===== config.mk =====
export PLATFORM = asap7
export DESIGN_NAME = gwe_gen
export DESIGN_NICKNAME = d
export VERILOG_FILES = /design/src/rtl/gwe_gen.sv
export SDC_FILE = /design/constraint.sdc
export NUM_CORES = 1
export LEC_CHECK = 0
export BUFFER_PORTS_ARGS = -buffer_cell BUFx4_ASAP7_75t_R
export CORE_AREA = 2 2 9.3 9.5
export CORNER = BC
export DETAILED_ROUTE_END_ITERATION = 6
export DIE_AREA = 0 0 11.3 11.5
export PLACE_DENSITY = 0.8
export SYNTH_ARGS = -nofsm -noshare
export SYNTH_HDL_FRONTEND = slang
export SYNTH_SLANG_ARGS = --single-unit

===== constraint.sdc =====
# times in ps, capacitances in fF
create_clock -name clk -period 320 [get_ports clk]
set_clock_uncertainty 20 [all_clocks]
set_input_delay 0 -clock clk [delete_from_list [all_inputs] [get_ports clk]]
set_output_delay 0 -clock clk [all_outputs]
set_load 5 [all_outputs]

===== src/rtl/gwe_gen.sv =====
// gwe_gen: run/halt/single-step global write enable for the divided slow clock domain.
// Optional step_btn debounce filter when GWE_DEBOUNCE_EN is defined.
module gwe_gen #(
  parameter int DIV_LOG2  = 3,
  parameter int DB_CYCLES = 16,
  parameter int CNT_W     = 32
) (
  input  logic                clk,
  input  logic                rst,
  input  logic                run_en,
  input  logic                halt,
  input  logic                step_btn,
  output logic [DIV_LOG2-1:0] phase,
  output logic                gwe,
  output logic [1:0]          mode,
  output logic [CNT_W-1:0]    gwe_count
);

  typedef enum logic [1:0] {
    MODE_RUN  = 2'b00,
    MODE_HALT = 2'b01,
    MODE_STEP = 2'b10
  } mode_t;

  mode_t mode_q;
  mode_t mode_nxt;
  logic  boundary;
  logic  sync1;
  logic  sync2;
  logic  btn_lvl;
  logic  lvl_q;
  logic  step_evt;
  logic  pend;

  assign mode     = mode_q;
  assign boundary = (phase == {DIV_LOG2{1'b1}});

  always_ff @(posedge clk) begin
    if (rst) begin
      phase <= '0;
      sync1 <= 1'b0;
      sync2 <= 1'b0;
      lvl_q <= 1'b0;
    end else begin
      phase <= phase + DIV_LOG2'(1);
      sync1 <= step_btn;
      sync2 <= sync1;
      lvl_q <= btn_lvl;
    end
  end

`ifdef GWE_DEBOUNCE_EN
  localparam int DBW = $clog2(DB_CYCLES + 1);
  logic [DBW-1:0] db_cnt;
  logic           filt;

  // The filtered level flips only after DB_CYCLES consecutive samples disagree with it.
  always_ff @(posedge clk) begin
    if (rst) begin
      db_cnt <= '0;
      filt   <= 1'b0;
    end else if (sync2 == filt) begin
      db_cnt <= '0;
    end else if (db_cnt == DBW'(DB_CYCLES - 1)) begin
      db_cnt <= '0;
      filt   <= sync2;
    end else begin
      db_cnt <= db_cnt + DBW'(1);
    end
  end

  assign btn_lvl = filt;
`else
  assign btn_lvl = sync2;
`endif

  assign step_evt = btn_lvl & ~lvl_q;

  // A press landing in the boundary cycle itself is honoured for that boundary.
  always_comb begin
    mode_nxt = MODE_HALT;
    if (halt) begin
      mode_nxt = MODE_HALT;
    end else if (run_en) begin
      mode_nxt = MODE_RUN;
    end else if (pend || step_evt) begin
      mode_nxt = MODE_STEP;
    end
  end

  always_ff @(posedge clk) begin
    if (rst) begin
      mode_q    <= MODE_HALT;
      gwe       <= 1'b0;
      gwe_count <= '0;
      pend      <= 1'b0;
    end else if (boundary) begin
      mode_q <= mode_nxt;
      gwe    <= (mode_nxt != MODE_HALT);
      pend   <= 1'b0;
      if (mode_nxt != MODE_HALT) begin
        gwe_count <= gwe_count + CNT_W'(1);
      end
    end else if (step_evt) begin
      pend <= 1'b1;
    end
  end

endmodule


==> impl_metrics.ini, run 1 <==
[clocking]
clk_pin_slew_ps = 28
cts_resized = 0
cts_tree = built
clock_sinks = 42
cts_hold_buf = 14
cts_setup_buffers = 0
worstSkewPairLatency_ps = 41
clk_path_buf_depth = 2
h-tree-depth = 2
clockRootBuffer = BUFx2
cts_inserted_buffers = 5

[critical_path]
r2r_setup_slack_ps = 72
start_kind = register
worst-r2r-cell-count = 6
r2r-end = gwe_count[29]
crit_fanout = 7
worst_ep_required_time_ps = 331
crit_type = reg -> reg
cp-end-kind = register
path_cells = OR3x2 -> OR2x2 -> OR4x1 -> OR3x2 -> OR4x1 -> AOI21x1
slowest_stage = DFFHQNx1
max_stage_delay_ps = 57
crit_arrival_ps = 260
rr_startpoint = gwe_count[5]

[power]
ir_drop_uv = 2560
leakage_nw = 22.6
power_density_mw_per_mm2 = 10100

[routing]
via_per_inst = 6.00
vias = 1974
wl_m4_um = 47
first_pass_iters = 2
routedWlPerCell_um = 1.60
wl_m3_um = 237
wl_um = 526
drtIter0Drc = 14
drtAntennaViolNets = 0
wl_m2_um = 217
drc = 0

[timing]
hold_slack_ps = 1.65
setup_viol = 0
period_needed_ps = 248
slew_violations = 0
fmax_ghz = 4.02
rsz0062_at_grt = false
tns_ps = 0
finalHoldViolations = 0
max_slew_margin_pct = 50.8
worstMarginPinSlew_ps = 157
period_share_pct = 77.6

[synth]
synth.distinct_cells = 28
synth_seq_cells = 42
syn_nets = 223
synth_area_um2 = 27.8
ys_warn_count = 1
yosysSeqAreaShare_pct = 44.0
syn_inst = 218
async_flop_share_pct = 0
synth.avg_cell_area_um2 = 0.128
synth_ff_type = DFFHQNx1

[global_routing]
grt_pass1_vias = 1833
gr-usage-all-layers_pct = 5.16
grt-ovfl-total = 0
grt_max_degree = 31
grt_pass1_wl_um = 863

[job]
max_cap_violations = 0

[floorplanning]
initial_core_util_pct = 52.7
design.die.area_um2 = 130
ios = 43
die_w_um = 11.3
rows = 27
die_h_um = 11.5
core_um2 = 52.8

[status]
status = finished clean

[finish]
fin_cells = 329
fillers = 281
utilization_pct = 66.3
diodes = 0
design_area_um2 = 35.0
area_delta_synth_final_pct = 25.8
nNetsFinal = 279
drive_above_1_share_pct = 38.9

[placed_design]
io_buffers = 42
postPlaceCellArea_um2 = 33.1
place_inst = 307
gp_congestion = 0.547
dp_hpwl_um = 402

[hold_path]
min_from = step_btn
min_path_cells = 6
hold_path.class = in -> reg
hold-path-endpoint = sync1
routing by layer:
metal / track usage [%] / vias up / share of wire, %
M1: - / 834 / -
M2: 11.7 / 1019 / 41
M3: 9.44 / 96 / 45
M4: 2.16 / 25 / 8.9
M5: 2.00 / 0 / 4.4
M6: 0 / 0 / 0
M7: 0 / - / 0
cell usage after synthesis (all sizes together) (2+ instances only):
master | instances | share of area, %
OR4 | 16 | 5.9
AO21 | 2 | 0.63
OA211 | 4 | 1.7
AOI211 | 3 | 1.9
OA21 | 4 | 1.5
XNOR2 | 4 | 2.3
AND3 | 17 | 5.4
NAND2 | 12 | 3.8
BUF | 7 | 2.2
OAI21 | 7 | 2.9
NOR2 | 4 | 1.3
AOI21 | 4 | 1.7
DFFHQN | 42 | 44
OR3 | 16 | 5.7
OR2 | 14 | 4.4
OR5 | 5 | 2.1
AND2 | 7 | 2.2
NOR3 | 2 | 1.2
INV | 44 | 6.9
how the worst max path moves through the flow:
stage / slack (ps) / cells after the start / end / startpoint
2_1_floorplan: 85 / 6 / gwe_count[31] / gwe_count[9]
3_3_place_gp: 77 / 6 / gwe_count[28] / gwe_count[5]
3_5_place_dp: 74 / 6 / gwe_count[28] / gwe_count[5]
4_1_cts: 72 / 6 / gwe_count[29] / gwe_count[5]
5_1_grt: 66 / 6 / gwe_count[29] / gwe_count[5]
6_report: 72 / 6 / gwe_count[29] / gwe_count[5]
flip-flops by register name, summed over array words and instances, names as in the netlist:
signal,count
btn_lvl,1
gwe,1
gwe_count,32
lvl_q,1
mode,2
pend,1
phase,3
sync1,1
final cells by class:
cell class	instances	area (um^2)	area share [%]
inverters	44	1.92	5.50
flip-flops and latches	42	12.2	35.0
repair buffers	56	5.31	15.2
clock buffers	7	0.831	2.38
clock inverters	1	0.0729	0.208
multi-input cells	125	13.0	37.2
well taps	54	1.57	4.50
critical path: cells and delay by family, from the launching register on:
| kind | cells | cell delay, ps |
|---|---|---|
| and+or+nand+nor | 5 | 151 |
| AOI/OAI and AO/OA | 1 | 10 |
| DFF | 1 | 57 |
placed cells by master (no fill, tap or decap), types with 3 or more instances in the layout:
master,count
OA211x2,4
OAI21x1,7
OR5x1,5
AND2x2,7
NAND2x1,12
OR4x1,16
XNOR2x2,4
OR2x2,14
DFFHQNx1,42
OA21x2,4
OR3x1,9
BUFx4,42
AOI211x1,3
OR3x4,3
AND3x1,16
AOI21x1,4
OR3x2,4
INVx1,44
NOR2x1,4
BUFx2,19
stage by stage:
step           worst slack, ps  power, mW
2_1_floorplan             85.3      0.222
3_3_place_gp              76.8      0.227
3_5_place_dp              73.8      0.227
4_1_cts                   71.5      0.355
5_1_grt                   66.1      0.362
6_report                  71.5      0.354
cell families after synthesis:
logic type	synth area share, %
buf+inv	9.12
xor+xnor	2.88
compound gates	12.1
simple gates	31.9
flops	44.0
power breakdown:
group / leakage, nW / internal (mW) / switching [mW] / total, mW
clock network: 0.723 / 0.0653 / 0.0674 / 0.133
logic: 15.0 / 0.0108 / 0.0101 / 0.0210
registers: 6.87 / 0.199 / 0.00186 / 0.201
total: 22.6 / 0.275 / 0.0794 / 0.354
Power figures use the tool's default switching activity.
==> run 2, diff against run 1 <==
Clock period 320 ps to 240 ps, I/O delays scaled along.
==> run 2 against run 1 <==
Net effect: combinational power up 53%; sequential share of layout area down 2.0 points; die area unchanged; via count up 7.1%; highest routed layer unchanged.
==> impl_metrics.ini, run 2 (synthesis results as in run 1) <==
[status]
status = finished clean

[critical_path]
crit_fanout = 16
slowest_stage = DFFHQNx1
max_stage_delay_ps = 45
worst_ep_required_time_ps = 250
crit_type = reg -> reg
r2r_setup_slack_ps = 6
path_cells = OR4x1 -> OR3x2 -> OR3x2 -> OR4x1 -> AOI21x1
start_kind = register
cp-end-kind = register
crit_arrival_ps = 244

[placed_design]
place_inst = 329
gp_congestion = 0.557
io_buffers = 42
pre_cts_ws_ps = 9.37
dp_hpwl_um = 441

[floorplanning]
core_um2 = 52.8
rows = 27
ios = 43
design.die.area_um2 = 130
die_w_um = 11.3
initial_core_util_pct = 52.7
die_h_um = 11.5

[clocking]
clk_pin_slew_ps = 28
clock_sinks = 42
cts_resized = 0
clockRootBuffer = BUFx2
h-tree-depth = 2
cts_inserted_buffers = 5
worstSkewPairLatency_ps = 40
cts_tree = built
clk_path_buf_depth = 2
cts_setup_buffers = 0

[finish]
layout_common_cells = 44 x INVx1, 42 x DFFHQNx1, 42 x BUFx4
regMostFlops = gwe_count
fin_cells = 354
nNetsFinal = 304
area_delta_synth_final_pct = 33.3
fillers = 278
largest_register_ffs = 32
diodes = 0
drive_above_1_share_pct = 44.0
final_common_cell = INVx1

[routing]
wl_um = 560
first_pass_iters = 3
drtIter0Drc = 53
routedWlPerCell_um = 1.58
drc = 0
via_per_inst = 5.97
drtAntennaViolNets = 0
vias = 2115

[timing]
period_share_pct = 97.3
setup_viol = 0
hold_slack_ps = 2.52
period_needed_ps = 234
slew_violations = 0
fmax_ghz = 4.28
max_slew_margin_pct = 81.0
tns_ps = 0
rsz0062_at_grt = false
layout_setup_ws_ps = 6.36
worstMarginPinSlew_ps = 60.8
finalHoldViolations = 0

[power]
ir_drop_uv = 3170
power_density_mw_per_mm2 = 12200
leakage_nw = 26.0

[global_routing]
gr-usage-all-layers_pct = 5.39
grt_pass1_wl_um = 912
grt-ovfl-total = 0
grt_pass1_vias = 1998
grt_max_degree = 22

[hold_path]
hold_path.class = in -> reg

[job]
max_cap_violations = 0
## run 2: changes by cell type in the layout (fill, tap and decap cells not counted), sizes merged
cell  delta
INV      -1
BUF     +26
## run 2: routing by layer
layer	vias to the layer above	wire length [um]	track usage, %
M2	1105	224	11.6
M1	884	-	-
M5	0	22	1.97
M3	99	270	10.5
M6	0	0	0
M4	27	43	2.29
M7	-	0	0
## run 2: per-stage QoR
stage               total power [mW]  util (%)  area [um^2]
floorplan                      0.296         -         27.8
global placement               0.304      66.4         35.0
detailed placement             0.305      66.4         35.0
CTS                            0.455      70.3         37.1
global route                   0.465      70.3         37.1
finish                         0.454      70.3         37.1
## run 2: critical path: cells and delay by family (launching register included)
family             cells  cell delay [ps]
AOI/OAI and AO/OA      1               10
DFF                    1               45
and+or+nand+nor        4              146
## run 2: worst paths after layout
kind	startpoint	to	cells past startpoint
max	phase[2]	gwe_count[29]	5
min	step_btn	sync1	6
max reg2reg	phase[2]	gwe_count[29]	5
min reg2reg	btn_lvl	lvl_q	1
## run 2: where the power goes
part	leakage [nW]	switching, mW	total [mW]	internal, mW
registers	6.87	0.00161	0.267	0.265
logic	18.5	0.0154	0.0321	0.0167
clock network	0.576	0.0836	0.155	0.0716
## run 2: what timing repair did
action                                  4_1_cts  5_1_grt
endpoints found under the hold margin        23        0
endpoints found under the setup margin        0        1
hold buffers                                 17        0
## run 2: final cells by class
cell class                 instances  area (um^2)  area share, %
clock buffer                       8        0.787           2.12
inverter                          44         1.92           5.19
multi-input combinational        125         13.0           35.1
sequential                        42         12.2           33.0
tap                               54         1.57           4.25
timing repair buffer              81         7.51           20.3
==> run 3, diff against run 2 <==
--- a/config.mk
+++ b/config.mk
@@ -7,9 +7,10 @@
 export LEC_CHECK = 0
 export BUFFER_PORTS_ARGS = -buffer_cell BUFx4_ASAP7_75t_R
-export CORE_AREA = 2 2 9.3 9.5
+export CORE_AREA = 2 2 9.1 9.3
 export CORNER = BC
+export CTS_BUF_LIST = BUFx8_ASAP7_75t_R
 export DETAILED_ROUTE_END_ITERATION = 6
-export DIE_AREA = 0 0 11.3 11.5
-export PLACE_DENSITY = 0.8
+export DIE_AREA = 0 0 11.1 11.3
+export PLACE_DENSITY = 0.84
 export SYNTH_ARGS = -nofsm -noshare
 export SYNTH_HDL_FRONTEND = slang
--- a/constraint.sdc
+++ b/constraint.sdc
@@ -4,3 +4,3 @@
 set_input_delay 0 -clock clk [delete_from_list [all_inputs] [get_ports clk]]
 set_output_delay 0 -clock clk [all_outputs]
-set_load 5 [all_outputs]
+set_load 2 [all_outputs]
==> run 3 against run 2 <==
Net effect: die area is 3.5% lower; setup slack better by 4.2 ps; sequential share of layout area is 0.12 points higher; flip-flop and latch count stayed put; worst hold slack better by 1.7 ps; utilization is 4.7 points higher; critical path depth is 1 higher; first-iteration DRC count is 15% lower; fmax is 1.8% higher; count of clock-buffer cells in the layout is 3 lower; total power is 7.8% higher; global-route usage is 0.34 points higher; critical path type unchanged; critical endpoint is now gwe_count[31]; largest power group unchanged.
==> impl_metrics.ini, run 3 (synthesis results as in run 1) <==
[status]
status = finished clean

[global_routing]
grt_max_degree = 17
grt-ovfl-total = 0
grt_pass1_vias = 2055
gr-usage-all-layers_pct = 5.73
grt_pass1_wl_um = 953

[critical_path]
crit_arrival_ps = 239
max_stage_delay_ps = 39
start_kind = register
slowest_stage = DFFHQNx1
path_cells = OR3x2 -> OR3x1 -> OR5x1 -> OR4x1 -> XNOR2x2 -> AND2x2
crit_type = reg -> reg
cp-end-kind = register
worst_ep_required_time_ps = 249
crit_fanout = 3

[timing]
layout_setup_ws_ps = 10.5
setup_viol = 0
period_needed_ps = 229
rsz0062_at_grt = false
tns_ps = 0
hold_slack_ps = 4.24
finalHoldViolations = 0
period_share_pct = 95.6
fmax_ghz = 4.36
worstMarginPinSlew_ps = 80.4
slew_violations = 0
max_slew_margin_pct = 74.9

[power]
ir_drop_uv = 4670
power_density_mw_per_mm2 = 13200
leakage_nw = 26.0

[clocking]
cts_setup_buffers = 0
cts_tree = built
clk_pin_slew_ps = 13
clk_path_buf_depth = 2
h-tree-depth = 2
worstSkewPairLatency_ps = 37
cts_resized = 0
cts_hold_buf = 13
clock_sinks = 42
cts_inserted_buffers = 5
clockRootBuffer = BUFx8

[placed_design]
dp_hpwl_um = 430
pre_cts_ws_ps = 10.0
io_buffers = 42
gp_congestion = 0.573

[floorplanning]
rows = 26
design.die.area_um2 = 125
die_w_um = 11.1
core_um2 = 49.3
ios = 43
initial_core_util_pct = 56.4
die_h_um = 11.3

[finish]
nNetsFinal = 300
drive_above_1_share_pct = 43.2
layout_common_cells = 44 x INVx1, 42 x DFFHQNx1, 42 x BUFx4
largest_register_ffs = 32
fillers = 253
diodes = 0
final_common_cell = INVx1
area_delta_synth_final_pct = 32.8
regMostFlops = gwe_count

[routing]
drtAntennaViolNets = 0
routedWlPerCell_um = 1.62
wl_um = 563
via_per_inst = 6.12
first_pass_iters = 4
drc = 0
drtIter0Drc = 45
vias = 2129

[job]
max_cap_violations = 0

[hold_path]
hold_path.class = in -> reg
==> run 3: cell types whose count changed in the layout (fill, tap and decap cells not counted) <==
cell	before	now
BUFx12	1	0
BUFx2	23	13
BUFx3	21	22
BUFx4f	1	0
BUFx6f	1	0
BUFx8	0	5
INVx2	0	2
INVx3	0	1
==> run 3: power by group <==
group	internal, mW	switching, mW	leakage, nW
Sequential	0.267	0.00165	6.87
Clock	0.0993	0.0920	0.875
Combinational	0.0157	0.0134	18.2
==> run 3: critical path: cells and delay by family (launching register included) <==
family / cells / cell delay [ps]
XOR/XNOR: 1 / 22
flip-flops: 1 / 39
AND/OR/NAND/NOR: 5 / 140
==> run 3: final cells by class <==
| class | count | area, um^2 | share of cell area (%) |
|---|---|---|---|
| Timing Repair Buffer | 77 | 7.16 | 19.4 |
| Sequential cell | 42 | 12.2 | 33.2 |
| Inverter | 44 | 1.92 | 5.21 |
| Clock inverter | 3 | 0.190 | 0.513 |
| Tap cell | 52 | 1.52 | 4.11 |
| Clock buffer | 5 | 0.875 | 2.37 |
| Multi-Input combinational cell | 125 | 13.0 | 35.3 |
==> run 3: per-stage QoR <==
step	instance area (um^2)	std cells	util (%)	total power, mW
3_5_place_dp	34.9	327	70.9	0.302
3_3_place_gp	34.9	327	70.9	0.302
4_1_cts	36.9	348	74.9	0.490
6_report	36.9	348	74.9	0.489
5_1_grt	36.9	348	74.9	0.497
2_1_floorplan	27.8	218	-	0.294
==> run 3: path summary, 6_finish.rpt <==
path	cells past startpoint	start	slack, ps	end
max	6	gwe_count[10]	11	gwe_count[31]
min	5	halt	4	gwe_count[5]
max reg2reg	6	gwe_count[10]	11	gwe_count[31]
min reg2reg	1	sync1	16	btn_lvl
==> run 3: per-layer routing <==
layer  share of wire, %  GRT usage, %  up-vias  routed length, um
M7                    0             0        -                  0
M6                    0             0        0                  0
M5                  3.2          1.51        0                 18
M4                  9.8          2.41       31                 55
M3                   49          11.4      123                278
M2                   37          12.4     1099                211
M1                    -             -      876                  -
